`src/rtl/ft_sync_bus_ctrl_if.sv`:
```
// FT232H 245-sync bus plus TX FIFO read side and RX command sink.
// master = bus controller, slave = pads / FIFO / sink side.
interface ft_sync_bus_ctrl_if;
    logic       ft_rxf_i;
    logic       ft_txe_i;
    logic [7:0] ft_data_i;
    logic [7:0] ft_data_o;
    logic       ft_data_oe_o;
    logic       ft_rd_o;
    logic       ft_wr_o;
    logic       ft_oe_o;
    logic [7:0] tx_data_i;
    logic       tx_empty_i;
    logic       tx_rdreq_o;
    logic [7:0] rx_data_o;
    logic       rx_valid_o;
    logic       rx_full_i;

    modport master (
        input  ft_rxf_i, ft_txe_i, ft_data_i,
        input  tx_data_i, tx_empty_i, rx_full_i,
        output ft_data_o, ft_data_oe_o,
        output ft_rd_o, ft_wr_o, ft_oe_o,
        output tx_rdreq_o, rx_data_o, rx_valid_o
    );

    modport slave (
        output ft_rxf_i, ft_txe_i, ft_data_i,
        output tx_data_i, tx_empty_i, rx_full_i,
        input  ft_data_o, ft_data_oe_o,
        input  ft_rd_o, ft_wr_o, ft_oe_o,
        input  tx_rdreq_o, rx_data_o, rx_valid_o
    );
endinterface

```
`src/rtl/ft_sync_bus_ctrl.sv`:
```
// FT232H 245-sync FIFO bus owner: RX/TX arbitration, turnaround, bursts.
// Optional FT_STATS_EN adds byte counters and a sticky RX drop flag.
module ft_sync_bus_ctrl #(
    parameter int TX_BURST_MAX = 512,
    parameter int RX_BURST_MAX = 64,
    parameter int CNT_W        = 10
) (
    input  logic                clk_i,
    input  logic                rst_n_i,
    input  logic                en_i,
    ft_sync_bus_ctrl_if.master  bus,
    output logic                busy_o
`ifdef FT_STATS_EN
    ,
    output logic [31:0]         tx_bytes_o,
    output logic [31:0]         rx_bytes_o,
    output logic                rx_drop_o
`endif
);

    typedef enum logic [2:0] {
        IDLE,
        RX_OE,
        RX_RD,
        RX_END,
        TX_WR
    } state_t;

    localparam logic DIR_RX = 1'b0;
    localparam logic DIR_TX = 1'b1;

    localparam logic [CNT_W-1:0] TX_MAX = CNT_W'(TX_BURST_MAX);
    localparam logic [CNT_W-1:0] RX_MAX = CNT_W'(RX_BURST_MAX);

    state_t           state_q, state_d;
    logic             last_dir_q, last_dir_d;
    logic             rd_q, rd_d;
    logic [CNT_W-1:0] tx_cnt_q, rx_cnt_q;
    logic [CNT_W-1:0] tx_cnt_nxt, rx_cnt_nxt;
    logic [7:0]       rx_data_q;
    logic             rx_valid_q;

    logic rx_want, tx_want;
    logic tx_xfer, rx_xfer;
    logic rx_go;
    logic oe_n, data_oe, wr_n;

    assign rx_want = !bus.ft_rxf_i && !bus.rx_full_i;
    assign tx_want = !bus.ft_txe_i && !bus.tx_empty_i;

    // A TX byte moves whenever WR# is low; an RX byte whenever the
    // registered RD# is low and the host still has data.
    assign tx_xfer = (state_q == TX_WR) && tx_want;
    assign rx_xfer = (state_q == RX_RD) && !rd_q && !bus.ft_rxf_i;

    assign tx_cnt_nxt = tx_cnt_q + CNT_W'(tx_xfer);
    assign rx_cnt_nxt = rx_cnt_q + CNT_W'(rx_xfer);

    // Keep RD# low next cycle only if another byte may still be taken.
    assign rx_go = rx_want && (rx_cnt_nxt < RX_MAX);

    // Next state, round-robin grant and bus strobes.
    always_comb begin
        state_d    = state_q;
        last_dir_d = last_dir_q;
        rd_d       = 1'b1;
        oe_n       = 1'b1;
        data_oe    = 1'b1;
        wr_n       = 1'b1;
        unique case (state_q)
            IDLE: begin
                if (en_i) begin
                    if (rx_want && tx_want) begin
                        state_d = (last_dir_q == DIR_RX) ? TX_WR : RX_OE;
                    end else if (rx_want) begin
                        state_d = RX_OE;
                    end else if (tx_want) begin
                        state_d = TX_WR;
                    end
                end
            end
            RX_OE: begin
                oe_n    = 1'b0;
                data_oe = 1'b0;
                rd_d    = !rx_go;
                state_d = RX_RD;
            end
            RX_RD: begin
                oe_n    = 1'b0;
                data_oe = 1'b0;
                rd_d    = !rx_go;
                state_d = rx_go ? RX_RD : RX_END;
            end
            RX_END: begin
                data_oe    = 1'b0;
                last_dir_d = DIR_RX;
                state_d    = IDLE;
            end
            TX_WR: begin
                wr_n = !tx_want;
                if (!tx_want || (tx_cnt_nxt >= TX_MAX)) begin
                    last_dir_d = DIR_TX;
                    state_d    = IDLE;
                end
            end
            default: state_d = IDLE;
        endcase
    end

    // State, direction history, RD# register and burst counters.
    always_ff @(posedge clk_i or negedge rst_n_i) begin
        if (!rst_n_i) begin
            state_q    <= IDLE;
            last_dir_q <= DIR_RX;
            rd_q       <= 1'b1;
            tx_cnt_q   <= '0;
            rx_cnt_q   <= '0;
        end else begin
            state_q    <= state_d;
            last_dir_q <= last_dir_d;
            rd_q       <= rd_d;
            tx_cnt_q   <= (state_q == TX_WR && state_d == TX_WR)
                          ? tx_cnt_nxt : '0;
            rx_cnt_q   <= (state_q == RX_RD) ? rx_cnt_nxt : '0;
        end
    end

    // Received byte is registered and flagged for exactly one cycle.
    always_ff @(posedge clk_i or negedge rst_n_i) begin
        if (!rst_n_i) begin
            rx_data_q  <= 8'h00;
            rx_valid_q <= 1'b0;
        end else begin
            rx_valid_q <= rx_xfer;
            if (rx_xfer) begin
                rx_data_q <= bus.ft_data_i;
            end
        end
    end

    assign bus.ft_rd_o      = rd_q;
    assign bus.ft_wr_o      = wr_n;
    assign bus.ft_oe_o      = oe_n;
    assign bus.ft_data_oe_o = data_oe;
    assign bus.ft_data_o    = (state_q == TX_WR) ? bus.tx_data_i : 8'h00;
    assign bus.tx_rdreq_o   = !wr_n;
    assign bus.rx_data_o    = rx_data_q;
    assign bus.rx_valid_o   = rx_valid_q;
    assign busy_o           = (state_q != IDLE);

`ifdef FT_STATS_EN
    logic [7:0] drop_run_q;

    // Byte counters and detection of a host stalled by a full sink.
    always_ff @(posedge clk_i or negedge rst_n_i) begin
        if (!rst_n_i) begin
            tx_bytes_o <= '0;
            rx_bytes_o <= '0;
            rx_drop_o  <= 1'b0;
            drop_run_q <= '0;
        end else begin
            if (tx_xfer) begin
                tx_bytes_o <= tx_bytes_o + 32'd1;
            end
            if (rx_xfer) begin
                rx_bytes_o <= rx_bytes_o + 32'd1;
            end
            if (state_q == IDLE && !bus.ft_rxf_i && bus.rx_full_i) begin
                if (drop_run_q == 8'hFF) begin
                    rx_drop_o <= 1'b1;
                end else begin
                    drop_run_q <= drop_run_q + 8'd1;
                end
            end else begin
                drop_run_q <= '0;
            end
        end
    end
`endif

endmodule

```
`src/flat_wrapper.sv`:
```
// flat-port wrapper written by rule: the top's interface ports become plain ports
module ft_sync_bus_ctrl_flat 
#(
    parameter int TX_BURST_MAX = 512,
    parameter int RX_BURST_MAX = 64,
    parameter int CNT_W        = 10
)
  (clk_i, rst_n_i, en_i, busy_o, bus_ft_rxf_i, bus_ft_txe_i, bus_ft_data_i, bus_tx_data_i, bus_tx_empty_i, bus_rx_full_i, bus_ft_data_o, bus_ft_data_oe_o, bus_ft_rd_o, bus_ft_wr_o, bus_ft_oe_o, bus_tx_rdreq_o, bus_rx_data_o, bus_rx_valid_o);
  ft_sync_bus_ctrl_if bus_i ();
  input  logic clk_i;
  input  logic rst_n_i;
  input  logic en_i;
  output logic busy_o;
  input wire logic [$bits(bus_i.ft_rxf_i)-1:0] bus_ft_rxf_i;
  input wire logic [$bits(bus_i.ft_txe_i)-1:0] bus_ft_txe_i;
  input wire logic [$bits(bus_i.ft_data_i)-1:0] bus_ft_data_i;
  input wire logic [$bits(bus_i.tx_data_i)-1:0] bus_tx_data_i;
  input wire logic [$bits(bus_i.tx_empty_i)-1:0] bus_tx_empty_i;
  input wire logic [$bits(bus_i.rx_full_i)-1:0] bus_rx_full_i;
  output wire logic [$bits(bus_i.ft_data_o)-1:0] bus_ft_data_o;
  output wire logic [$bits(bus_i.ft_data_oe_o)-1:0] bus_ft_data_oe_o;
  output wire logic [$bits(bus_i.ft_rd_o)-1:0] bus_ft_rd_o;
  output wire logic [$bits(bus_i.ft_wr_o)-1:0] bus_ft_wr_o;
  output wire logic [$bits(bus_i.ft_oe_o)-1:0] bus_ft_oe_o;
  output wire logic [$bits(bus_i.tx_rdreq_o)-1:0] bus_tx_rdreq_o;
  output wire logic [$bits(bus_i.rx_data_o)-1:0] bus_rx_data_o;
  output wire logic [$bits(bus_i.rx_valid_o)-1:0] bus_rx_valid_o;
  assign bus_i.ft_rxf_i = bus_ft_rxf_i;
  assign bus_i.ft_txe_i = bus_ft_txe_i;
  assign bus_i.ft_data_i = bus_ft_data_i;
  assign bus_i.tx_data_i = bus_tx_data_i;
  assign bus_i.tx_empty_i = bus_tx_empty_i;
  assign bus_i.rx_full_i = bus_rx_full_i;
  assign bus_ft_data_o = bus_i.ft_data_o;
  assign bus_ft_data_oe_o = bus_i.ft_data_oe_o;
  assign bus_ft_rd_o = bus_i.ft_rd_o;
  assign bus_ft_wr_o = bus_i.ft_wr_o;
  assign bus_ft_oe_o = bus_i.ft_oe_o;
  assign bus_tx_rdreq_o = bus_i.tx_rdreq_o;
  assign bus_rx_data_o = bus_i.rx_data_o;
  assign bus_rx_valid_o = bus_i.rx_valid_o;
  ft_sync_bus_ctrl #(.TX_BURST_MAX(TX_BURST_MAX), .RX_BURST_MAX(RX_BURST_MAX), .CNT_W(CNT_W)) u_core (.clk_i(clk_i), .rst_n_i(rst_n_i), .en_i(en_i), .bus(bus_i), .busy_o(busy_o));
endmodule
```
`config.mk`:
```
export PLATFORM = ihp-sg13g2
export DESIGN_NAME = ft_sync_bus_ctrl_flat
export DESIGN_NICKNAME = d
export VERILOG_FILES = /design/src/rtl/ft_sync_bus_ctrl_if.sv /design/src/rtl/ft_sync_bus_ctrl.sv /design/src/flat_wrapper.sv
export SDC_FILE = /design/constraint.sdc
export NUM_CORES = 1
export LEC_CHECK = 0
export ABC_AREA = 1
export BUFFER_PORTS_ARGS = -buffer_cell sg13g2_buf_2
export CAP_MARGIN = 20
export CORE_MARGIN = 22
export CORE_UTILIZATION = 30
export DETAILED_ROUTE_END_ITERATION = 10
export PLACE_DENSITY = 0.62
export SETUP_SLACK_MARGIN = 0.5
export SYNTH_ARGS = -nofsm -noshare
export SYNTH_HDL_FRONTEND = slang
export SYNTH_SLANG_ARGS = --single-unit
export TNS_END_PERCENT = 30
```
`constraint.sdc`:
```
create_clock -name clk_i -period 2.06 [get_ports clk_i]
set_input_delay 0.206 -clock clk_i [delete_from_list [all_inputs] [get_ports clk_i]]
set_output_delay 0.206 -clock clk_i [all_outputs]
set_load 0.05 [all_outputs]
```
### Yosys cells after proc, flatten, opt, wreduce, memory -nomap -nowiden

Index checks and enable logic that the tools add are counted.

* input bits: 23
* register bits after elaboration: 34
* logic and storage cells: 57

* mux-type cells: 17
* equality and inequality tests: 6
* reductions and logical operators: 23
* $lt $le $gt $ge: 2
* add/sub/neg operators: 2

Operator list (number)
* 10-bit by 1-bit adder with 10-bit output: 2
* 10-bit 2-to-1 mux: 2
* 3-bit 2-to-1 mux: 6
* 3-bit one-hot mux with 4 select lines: 1
* 10-bit greater-or-equal comparator (second input constant): 1
* 10-bit by 7-bit < comparator with 1-bit output (second input constant): 1
* 1-bit logical AND: 8
* 1-bit zero test: 8
* 8-bit 2-to-1 mux: 1
* 3-bit by 2-bit equality test with 1-bit output (second input constant): 2
* 3-bit equality test (second input constant): 2
* 1-bit 2-to-1 mux: 6
* 3-bit by 1-bit equality test with 1-bit output (second input constant): 1
* 3-bit zero test: 1
* 3-bit nonzero test: 1
* 3-bit OR reduction: 1
* 2-bit by 1-bit != test with 1-bit output (second input constant): 1
* 1-bit one-hot mux with 2 select lines: 1
* 2-bit AND reduction: 1
* 2-bit nonzero test: 1
* 2-bit OR reduction: 1
* 1-bit logical OR: 1

### Depth between registers and ports, before layout

Gate-level depths: netlist (run 1).

* depth after elaboration: 11
* gate-level depth with buffers: 14
* gate-level depth less buffers: 13

### Worst setup path before layout (run 1)

OpenSTA, ideal clock, no wires.

* path type: input port to flip-flop
* from: input port bus_tx_empty_i
* to: register u_core.last_dir_q
* slack: 0.176 ns
* library setup time: 0.117 ns
* arrival: 1.767 ns
* path buffers: 1
* stages: 14
* required time: 1.943 ns
* cells stage by stage: inv_1 nand4_1 nor2b_1 nand2_1 nor2b_2 nand2_1 nor2b_2 nand2_2 nor2b_2 nand2_2 o21ai_1 buf_2 nand2b_1 nand2_1

* word-level cells in the longest chain between the ends: 8
* elaborated cells between the ends (all ways): 9

Ends and longest elaborated chain
* from (decl): line flat_wrapper.sv:18 `input wire logic [$bits(bus_i.tx_empty_i)-1:0] bus_tx_empty_i;`
* 1-bit zero test *: line ft_sync_bus_ctrl.sv:49 `assign tx_want = !bus.ft_txe_i && !bus.tx_empty_i;`
* 1-bit logical AND *: line ft_sync_bus_ctrl.sv:49
* 1-bit logical AND: line ft_sync_bus_ctrl.sv:53 `assign tx_xfer = (state_q == TX_WR) && tx_want;`
* 10-bit by 1-bit adder with 10-bit output: line ft_sync_bus_ctrl.sv:56 `assign tx_cnt_nxt = tx_cnt_q + CNT_W'(tx_xfer);`
* 10-bit greater-or-equal comparator: line ft_sync_bus_ctrl.sv:101 `if (!tx_want || (tx_cnt_nxt >= TX_MAX)) begin`
* 1-bit logical OR *: line ft_sync_bus_ctrl.sv:101
* 2-bit by 1-bit != test with 1-bit output (no source line) *
* 2-bit AND reduction (no source line) *
* to (signal assigned): line ft_sync_bus_ctrl.sv:120 `last_dir_q <= last_dir_d;`
* to (decl): line ft_sync_bus_ctrl.sv:36 `logic last_dir_q, last_dir_d;`

Mark *: on every way between the ends. The rest lies on a longest branch, timed or not.
A chain may end at the register's enable or synchronous reset.

### Final worst setup path (run 1)

* from: register u_core.state_q[1]
* to: register u_core.state_q[0]

* word-level cells in the longest chain between the ends: 8
* elaborated cells between the ends (all ways): 16

Ends and longest elaborated chain
* from (decl): line ft_sync_bus_ctrl.sv:35 `state_t state_q, state_d;`
* from (signal assigned): line ft_sync_bus_ctrl.sv:119 `state_q <= state_d;`
* 3-bit by 2-bit equality test with 1-bit output: line ft_sync_bus_ctrl.sv:54, ft_sync_bus_ctrl.sv:70
* 1-bit logical AND (2 in series): line ft_sync_bus_ctrl.sv:54 `assign rx_xfer = (state_q == RX_RD) && !rd_q && !bus.ft_rxf_i;`
* 10-bit by 1-bit adder with 10-bit output: line ft_sync_bus_ctrl.sv:57 `assign rx_cnt_nxt = rx_cnt_q + CNT_W'(rx_xfer);`
* 10-bit by 7-bit < comparator with 1-bit output: line ft_sync_bus_ctrl.sv:60 `assign rx_go = rx_want && (rx_cnt_nxt < RX_MAX);`
* 1-bit logical AND: line ft_sync_bus_ctrl.sv:60
* 1-bit 2-to-1 mux: line ft_sync_bus_ctrl.sv:92 `state_d = rx_go ? RX_RD : RX_END;`
* 3-bit one-hot mux with 4 select lines *: line ft_sync_bus_ctrl.sv:70 `unique case (state_q)`
* via u_core.state_d[0]: line ft_sync_bus_ctrl.sv:35

The timed path passes the listed nets; every way through them passes the cells marked *.

==> metrics, run 1 <==
Final Wtd Congestion=around 0.57; Syn Inst Count=between 150 and 200; register area=~0.0016 mm^2; Starting DRT DRC Count=31; RR Startpoint=u_core.state_q[1]; antenna cells=0; Setup WS pre-CTS=0.369 ns; clk_skew=approximately 0.004 ns; worst-case reg-to-reg path depth=12; die height=139 um; leading cell types in the layout, fill and taps excluded=buf_2, dfrbpq_1, inv_1; Residual DRC=0; worst r2r dst=u_core.state_q[0]; sum of net half-perimeters after detailed placement=between 4000 and 5000 um; routed wl Metal4=~60 um; Area Growth Syn to Fin=27.8%; max-fanout violation count=0; Clock Path Buffers=2; final hold viol count=0; Pleak=between 0.3 and 0.4 uW; Crit Path Class=flip-flop to flip-flop; Synth area leader=dfrbpq_1; VDD IR max=3.45 mV; Worst Slack Setup Final=about 0.54 ns; clock slew at reported path FFs=~0.04 ns; vias in the first global route=roughly 1300; Post-Place Cells=210; Area contributors post-synth=dfrbpq_1, nor2_1, mux2_1; Worst-Skew Late Latency=between 0.2 and 0.25 ns; wire per inst=21.6 um; total congestion overflow=0; RSZ-0062 raised after global routing=yes; layout cell share with drive strength beyond 1=31.5%; Syn Nets=180; Worst setup SP type=flip-flop; FILL cells=~560; kind of end point of the critical path=flip-flop; die area=between 0.015 and 0.02 mm^2; reg-to-reg slack, setup=about 0.54 ns; share of the synthesized area in the top cell type=approximately 60%; core region area=0.00862 mm^2; I/O Buffers=between 40 and 50; commonest non-fill, non-tap cell in the layout=buf_2; total CTS buffers=9; Synth cell types=20; # Taps=0; Max Fclk=between 0.6 and 0.7 GHz; DIE WIDTH=about 140 um; worst relative slew slack=about nine tenths; Via density=approximately 5.2; I/O pins=46; Hold Crit Class=primary input to async pin; hold_ws=around 0.16 ns; antenna-violating nets left=0; PwrDens=between 500 and 600 mW/mm^2; Synth Area per Inst=17.3 um^2; Metal3 Routed Length=between 2000 and 3000 um; Final min period=about 1.5 ns; Synth Cell Area=around 0.0027 mm^2; run status=complete, no violations; Max Slew Vio Count=0; routed via count=around 1200; final setup fails=0; global-route usage over all layers=3.76%; CP required=roughly 2.2 ns; largest net degree at the start of global routing=9; WL final=between 5000 and 6000 um; measured slew at the worst slew-check pin=around 0.23 ns; Ys Warns=1; post-synthesis sequential area ratio=approximately three fifths; multi-input logic area=976 um^2; Sink Count=33; H-tree depth=3; first-pass GRT wire length=~8000 um; worst-path fanout max=4; Initial Utilization=31.5%; Metal2 WL=between 2000 and 2500 um; Clk Tree Root Cell=buf_4; max-cap violation count=0; Worst EP arrival=roughly 1.6 ns; site row count=24; crit share post-route=73.9%; Nets=256; TritonCTS clock tree=done; Yosys reg bits=33; DRT Pass-1 Iters=4; post-route setup TNS=0 ns; initial antenna violation count=0; Top FF cell, synth=dfrbpq_1; final std cells w/o fill=approximately 240
through the flow:
step           util, %  total power (uW)  area [um^2]
3_5_place_dp      37.0              1560         3190
4_1_cts           39.1              1880         3370
5_1_grt           40.2              1940         3470
6_report          40.2              1860         3470
3_3_place_gp      37.0              1560         3190
2_1_floorplan        -              1390         2730
critical path, cell delays in order, from the launching register on:
cell and delay [ns]:
dfrbpq_2 0.20, inv_1 0.04, nor3_2 0.10, nand4_1 0.13, buf_2 0.11, nor3_2 0.14, nand4_1 0.16, buf_4 0.12
nor3_2 0.11, xnor2_1 0.13, nand2_1 0.09, nand2_1 0.04, nand2_1 0.04
layout make-up:
| type | count | share of cell area, % |
|---|---|---|
| Clock inverter | 7 | 1.10 |
| Multi-Input combinational cell | 100 | 28.1 |
| Clock buffer | 9 | 3.77 |
| Inverter | 22 | 3.56 |
| Sequential cell | 33 | 46.8 |
| Timing Repair Buffer | 67 | 16.7 |
Yosys cell counts, types with 2 or more instances:
| master | number |
|---|---|
| nand4_1 | 5 |
| dfrbpq_1 | 33 |
| nand2_1 | 17 |
| nor2b_2 | 3 |
| a21oi_1 | 2 |
| nor2b_1 | 13 |
| nor3_1 | 12 |
| o21ai_1 | 5 |
| nand2_2 | 2 |
| inv_1 | 22 |
| nand2b_1 | 2 |
| mux2_1 | 8 |
| nor2_1 | 24 |
| nor3_2 | 3 |
report_power, final:
group	total (uW)	switching, uW	internal (uW)
Clock	321	151	170
Combinational	480	330	150
Sequential	1060	38.1	1020
Total	1860	519	1340
cell families after synthesis:
family	synth area share, %
compound gates	2.34
xor+xnor	0.535
buf+inv	5.01
flops	59.6
mux	5.35
simple gates	27.2
state kept, by name, summed over array words and instances, names as in the netlist:
| register | cells |
|---|---|
| u_core.last_dir_q | 1 |
| u_core.rx_cnt_q | 10 |
| u_core.state_q | 3 |
| u_core.bus.rx_valid_o | 1 |
| u_core.tx_cnt_q | 9 |
| u_core.bus.rx_data_o | 8 |
| u_core.bus.ft_rd_o | 1 |
routing by layer:
layer	track usage, %	vias up	part of all wire [%]
Metal5	0	-	0
Metal1	-	684	-
Metal4	0	0	1.2
Metal2	8.11	536	48
Metal3	7.01	8	51
what timing repair did:
action,4_1_cts,5_1_grt
setup buffers,1,11
cloned,0,0
resized for setup,0,4
pin swaps,1,8
endpoints found under the setup margin,7,12
hold buffers,0,0
worst max-delay path by stage:
stage | startpoint | end | slack [ns] | cells after the start
2_1_floorplan | u_core.state_q[1] | u_core.last_dir_q | 0.20 | 14
3_3_place_gp | bus_ft_rxf_i | u_core.state_q[0] | 0.41 | 10
3_5_place_dp | bus_tx_empty_i | u_core.tx_cnt_q[4] | 0.37 | 14
4_1_cts | u_core.state_q[2] | u_core.state_q[0] | 0.44 | 9
5_1_grt | u_core.state_q[1] | u_core.bus.ft_rd_o | 0.42 | 11
6_report | u_core.state_q[1] | u_core.state_q[0] | 0.54 | 12
Power figures use the tool's default switching activity.
==> run 2, diff against run 1 <==
PLACE_DENSITY = 0.64   (was 0.62)
clock period = 1.3 ns   (was 2.06 ns; I/O delays follow)
==> run 2 against run 1 <==
  * The run now ends with setup timing unresolved
  * Maximum frequency rose by 4.6%
  * Critical path depth up 2
  * Sequential power increased by 58%
  * Clock power increased by 60%
  * Via count increased by 7.2%
  * Global-route usage is 0.49 points higher
  * Critical path type unchanged
  * Critical endpoint is now u_core.last_dir_q
  * Largest cell class unchanged
  * Highest routed layer unchanged
==> metrics, run 2 (synthesized netlist as in run 1, its figures left out) <==
post-route setup TNS=-1.24 ns (was 0 ns); CP startpoint=u_core.state_q[1] (unchanged); die area=0.0194 mm^2 (unchanged); Worst setup SP type=flip-flop (unchanged); Via density=4.93 (was 5.16); WL final=5800 um (was 5150 um); Top cell by count, worst path=nand2_2; hold path start=bus_ft_data_i[5]; site row count=24 (unchanged); VDD IR max=14.2 mV (was 3.45 mV); die height=139 um (unchanged); Clk Tree Root Cell=buf_4 (unchanged); commonest non-fill, non-tap cell in the layout=buf_2 (unchanged); Nets=285 (was 256); final setup fails=12 (was 0); leading cell types in the layout, fill and taps excluded=buf_2, buf_1, dfrbpq_1 (was buf_2, dfrbpq_1, inv_1); final hold viol count=0 (unchanged); Pleak=0.310 uW (was 0.336 uW); antenna cells=0 (unchanged); antenna-violating nets left=0 (unchanged); clk_skew=0.00346 ns (was 0.00401 ns); max-fanout violation count=0 (unchanged); Pwr Total=3220 uW (was 1860 uW); Crit Path Class=flip-flop to flip-flop (unchanged); Area Growth Syn to Fin=52.0% (was 27.8%); Util after Layout=47.9% (was 40.2%); Starting DRT DRC Count=40 (was 31); # Taps=0 (unchanged); crit share post-route=112% (was 73.9%); RSZ-0062 raised after global routing=yes (unchanged); clock slew at reported path FFs=0.04 ns (about the same); worst-path fanout max=5 (was 4); Worst EP arrival=1.56 ns (was 1.63 ns); Placed Area=0.00336 mm^2 (was 0.00319 mm^2); max-cap violation count=0 (unchanged); largest net degree at the start of global routing=9 (unchanged); Initial Utilization=31.5% (unchanged); DRT Pass-1 Iters=4 (unchanged); I/O pins=46 (unchanged); initial antenna violation count=0 (unchanged); cells along the critical path=nor2_2, nand4_1, nor2b_1, nand2_2, nor2b_2, nand2_2, nor2b_2, nand2_2, nor2b_2, nand2_2, o21ai_1, buf_2, nand2b_1, nand2_1 (was inv_1, nor3_2, nand4_1, buf_2, nor3_2, nand4_1, buf_4, nor3_2, xnor2_1, nand2_1, nand2_1, nand2_1); slowest stage delay, CP=0.20 ns (about the same); DIE WIDTH=139 um (unchanged); Slowest cell on crit path=dfrbpq_2 (unchanged); Max Slew Vio Count=0 (unchanged); kind of end point of the critical path=flip-flop (unchanged); CTS Hold Bufs=0 (unchanged); first-pass GRT wire length=8860 um (was 7860 um); CP required=1.41 ns (was 2.16 ns); I/O Buffers=45 (unchanged); Clock Path Buffers=2 (unchanged); H-tree depth=3 (unchanged); max FFs per register=10 (unchanged); total congestion overflow=0 (unchanged); Final Wtd Congestion=0.582 (was 0.567); Worst Slack Setup Final=-0.154 ns (was 0.538 ns); core region area=0.00862 mm^2 (unchanged); layout cell share with drive strength beyond 1=43.1% (was 31.5%); measured slew at the worst slew-check pin=0.232 ns (was 0.227 ns); Residual DRC=0 (unchanged); PwrDens=780 mW/mm^2 (was 537 mW/mm^2); global-route usage over all layers=4.25% (was 3.76%); worst relative slew slack=90.7% (was 90.9%); total CTS buffers=9 (unchanged); Hold Crit Class=primary input to flip-flop (was primary input to async pin); Max Fclk=0.688 GHz (was 0.657 GHz); Sink Count=33 (unchanged); Top reg by flops=u_core.rx_cnt_q (unchanged); Worst-Skew Late Latency=0.22 ns (about the same); vias in the first global route=1355 (was 1298); failing checks=setup timing; Final min period=1.45 ns (was 1.52 ns); wire per inst=21.7 um (was 21.6 um); run status=finished with violations (was complete, no violations); RR Startpoint=u_core.state_q[1] (unchanged); design area=0.00413 mm^2 (was 0.00347 mm^2); TritonCTS clock tree=done (unchanged); routed via count=1316 (was 1228); sum of net half-perimeters after detailed placement=4220 um (was 4030 um)
==> run 2: final cells by class <==
cell class / instances / area [um^2]
Fill cell: 518 / 4500
Clock inverter: 7 / 38.1
Timing Repair Buffer: 96 / 1110
Clock buffer: 9 / 131
Sequential cell: 33 / 1620
Multi-Input combinational cell: 100 / 1080
Inverter: 22 / 147
==> run 2: report_power, final <==
group	switching, uW	internal, uW	total (uW)
clock	246	269	515
combinational	601	424	1020
sequential	58.3	1620	1680
total	905	2310	3220
==> run 2: routing by layer <==
layer | vias to the layer above | global-route usage [%] | wire length, um
Metal2 | 548 | 10.7 | 3110
Metal5 | - | 0 | 0
Metal3 | 20 | 6.81 | 2620
Metal1 | 748 | - | -
Metal4 | 0 | 0 | 68
==> run 2: timing repair <==
action,CTS,global route
setup buffers,15,3
resized for setup,62,22
endpoints found under the setup margin,44,46
pin swaps,6,7
==> run 2: per-stage QoR <==
stage	hold slack (ns)	std cells	setup slack, ns
final	0.0997	267	-0.154
after global routing	0.0848	267	-0.284
after CTS	0.0905	264	-0.121
after detailed placement	0.245	233	-0.134
after global placement	0.242	233	-0.119
after floorplan	0.227	157	-0.564
==> run 2: worst max-delay path, delay by kind of cell, from the launching register on <==
kind,cells,cell delay (ns)
simple gates,12,0.84
flops,1,0.20
buf+inv,1,0.15
compound gates,1,0.13
==> run 2: worst paths after layout <==
path	endpoint	slack, ns	cells past startpoint
setup / recovery	u_core.last_dir_q	-0.15	14
hold / removal	u_core.bus.rx_data_o[5]	0.1	2
max in group asynchronous	u_core.state_q[1]	0.88	2
hold reg to reg	u_core.tx_cnt_q[0]	0.26	1
setup reg to reg	u_core.last_dir_q	-0.15	14
min in group asynchronous	u_core.state_q[2]	0.12	1
==> run 3, diff against run 2 <==
ABC_AREA = not set   (was 1)
PLACE_DENSITY = 0.58   (was 0.64)
==> run 3 against run 2 <==
  * The run now ends clean
  * Synthesized area is 7.6% higher
  * Register-to-register slack better by 0.41 ns
  * Non-clock buffer count is 15 lower
==> metrics, run 3 <==
max-cap violation count=0 (unchanged); H-tree depth=3 (unchanged); TritonCTS clock tree=done (unchanged); largest family of logic cells by synthesized area=simple AND/OR/NAND/NOR gates (unchanged); slowest stage delay, CP=0.20 ns (about the same); share of the synthesized area in the top cell type=55.3% (was 59.6%); Post-Place Cells=209 (was 233); VDD IR max=8.40 mV (was 14.2 mV); cells along the critical path=nor2_2, buf_2, nand3_1, buf_2, inv_4, buf_8 (was nor2_2, nand4_1, nor2b_1, nand2_2, nor2b_2, nand2_2, nor2b_2, nand2_2, nor2b_2, nand2_2, o21ai_1, buf_2, nand2b_1, nand2_1); Residual DRC=0 (unchanged); leading cell types in the layout, fill and taps excluded=buf_2, buf_1, dfrbpq_1 (unchanged); sum of net half-perimeters after detailed placement=4370 um (was 4220 um); DIE WIDTH=143 um (was 139 um); run status=complete, no violations (was finished with violations); Initial Utilization=31.4% (was 31.5%); Yosys reg bits=33 (unchanged); # Taps=0 (unchanged); most numerous cell in the Yosys netlist=dfrbpq_1 (unchanged); worst-path fanout max=4 (was 5); worst path bufs/invs=4 (was 1); largest net degree at the start of global routing=9 (unchanged); Synth area leader=dfrbpq_1 (unchanged); final setup fails=0 (was 12); Ys Warns=1 (unchanged); Top cell by count, worst path=buf_2 (was nand2_2); kind of end point of the critical path=primary output (was flip-flop); CP required=1.17 ns (was 1.41 ns); measured slew at the worst slew-check pin=0.200 ns (was 0.232 ns); post-synthesis xor/xnor area fraction=6.46% (was 0.535%); max FFs per register=10 (unchanged); PwrDens=804 mW/mm^2 (was 780 mW/mm^2); Worst EP arrival=0.93 ns (was 1.56 ns); CTS Hold Bufs=0 (unchanged); Nets=267 (was 285); routed via count=1365 (was 1316); Syn Nets=181 (was 180); Synth cell types=28 (was 20); Starting DRT DRC Count=62 (was 40); final hold viol count=0 (unchanged); Post-synth top cells=dfrbpq_1, nor2_1, mux2_1 (was dfrbpq_1, nor2_1, inv_1); antenna cells=0 (unchanged); Logic pwr share=30.3% (was 31.8%); vias in the first global route=1403 (was 1355); Synth Cell Area=0.00292 mm^2 (was 0.00271 mm^2); clock slew at reported path FFs=0.04 ns (about the same); Clock Path Buffers=2 (unchanged); simple-gate share of the synthesized area=22.6% (was 27.2%); Final min period=1.06 ns (was 1.45 ns); Hold Crit Class=primary input to flip-flop (unchanged); total CTS buffers=9 (unchanged); Crit Path Class=flip-flop to primary output (was flip-flop to flip-flop); Top reg by flops=u_core.rx_cnt_q (unchanged); Pleak=0.356 uW (was 0.310 uW); clk_skew=0.00498 ns (was 0.00346 ns); layout cell share with drive strength beyond 1=33.3% (was 43.1%); multiplexer area fraction after synthesis=7.45% (was 5.35%); total congestion overflow=0 (unchanged); hold_ws=0.0960 ns (was 0.0997 ns); DRT Pass-1 Iters=4 (unchanged); Clk Tree Root Cell=buf_4 (unchanged); die area=0.0204 mm^2 (was 0.0194 mm^2); I/O pins=46 (unchanged); Worst setup SP type=flip-flop (unchanged); area fraction in compound gates after synthesis=4.41% (was 2.34%); core region area=0.00930 mm^2 (was 0.00862 mm^2); crit share post-route=81.8% (was 112%); NetSw=916 uW (was 905 uW); commonest non-fill, non-tap cell in the layout=buf_2 (unchanged); post-synthesis sequential area ratio=55.3% (was 59.6%); Area Growth Syn to Fin=34.9% (was 52.0%); Int Pwr=2250 uW (was 2310 uW); post-route setup TNS=0 ns (was -1.24 ns); Area contributors post-synth=dfrbpq_1, mux2_1, nor2_1 (was dfrbpq_1, nor2_1, mux2_1); final std cells w/o fill=249 (was 267); Synth Area per Inst=18.5 um^2 (was 17.3 um^2); Worst-Skew Late Latency=0.22 ns (about the same); WL final=5970 um (was 5800 um); die height=143 um (was 139 um); switch share=28.9% (was 28.1%); Via density=5.48 (was 4.93); Flop pwr share=53.4% (was 52.1%); site row count=25 (was 24); global-route usage over all layers=4.15% (was 4.25%); Top Family by Delay on Critical Path=buffers and inverters (was simple AND/OR/NAND/NOR gates); Top FF cell, synth=dfrbpq_1 (unchanged); clock network fraction of total power=16.3% (was 16.0%); Metal3 Routed Length=2260 um (was 2620 um); wire per inst=24.0 um (was 21.7 um); Syn Inst Count=158 (was 157); first-pass GRT wire length=9030 um (was 8860 um); RSZ-0062 raised after global routing=yes (unchanged); Sink Count=33 (unchanged); worst relative slew slack=92.0% (was 90.7%); Final Wtd Congestion=0.484 (was 0.582); Max Fclk=0.941 GHz (was 0.688 GHz); routed wl Metal4=144 um (was 68 um); Metal2 WL=3570 um (was 3110 um); antenna-violating nets left=0 (unchanged); max-fanout violation count=0 (unchanged); Max Slew Vio Count=0 (unchanged); FILL cells=579 (was 518); initial antenna violation count=0 (unchanged); I/O Buffers=45 (unchanged); Slowest cell on crit path=dfrbpq_2 (unchanged)
## run 3: worst paths after layout
kind / start / to / slack, ns / cells past startpoint
worst max-delay path: u_core.state_q[1] / bus_tx_rdreq_o / 0.24 / 6
worst min register to register: u_core.tx_cnt_q[0] / u_core.tx_cnt_q[0] / 0.28 / 1
worst max register to register: u_core.state_q[1] / u_core.state_q[0] / 0.26 / 6
worst min-delay path: bus_ft_data_i[0] / u_core.bus.rx_data_o[0] / 0.1 / 2
max in group asynchronous: rst_n_i / u_core.rx_cnt_q[1] / 0.88 / 2
min in group asynchronous: rst_n_i / u_core.tx_cnt_q[3] / 0.15 / 1
## run 3: cells by family after synthesis
| logic type | count (synthesis) |
|---|---|
| and+or+nand+nor | 71 |
| AOI/OAI and AO/OA | 13 |
| xor gates and xnor gates | 13 |
| DFF | 33 |
| buffers and inverters | 16 |
| muxes | 12 |
## run 3: power by group through the flow
stage                     clock network, uW  registers [uW]  logic (uW)
after floorplan                           0            1890         391
after global placement                    0            1710         856
after detailed placement                  0            1710         863
after CTS                               535            1700         938
after global routing                    572            1710        1030
final                                   516            1690         960
## run 3: stage by stage
stage               worst slack (ns)  instance area (um^2)  power [uW]  utilization [%]
global route                   0.153                  3940        3320             42.4
detailed placement             0.224                  3370        2570             36.3
finish                         0.237                  3940        3170             42.4
CTS                            0.248                  3830        3170             41.2
global placement               0.244                  3370        2560             36.3
floorplan                      0.368                  2940        2280                -
## run 3: repair_timing
item,CTS,global route
resized for setup,32,7
setup endpoints to repair,45,45
setup buffers,13,11
pin swaps,9,9
## run 3: area by class of cell
class                      count  area (um^2)  area share, %
inverter                      10         61.7           1.57
timing repair buffer          81          862           21.9
clock inverter                 7         38.1          0.967
clock buffer                   9          131           3.31
multi-input combinational    109         1220           30.8
sequential                    33         1630           41.4
## run 3: layer usage
metal,share of wire [%],up-vias,global-route usage [%]
Metal1,-,738,-
Metal3,38,24,6.02
Metal4,2.4,0,0
Metal2,60,603,11.2
Metal5,0,-,0
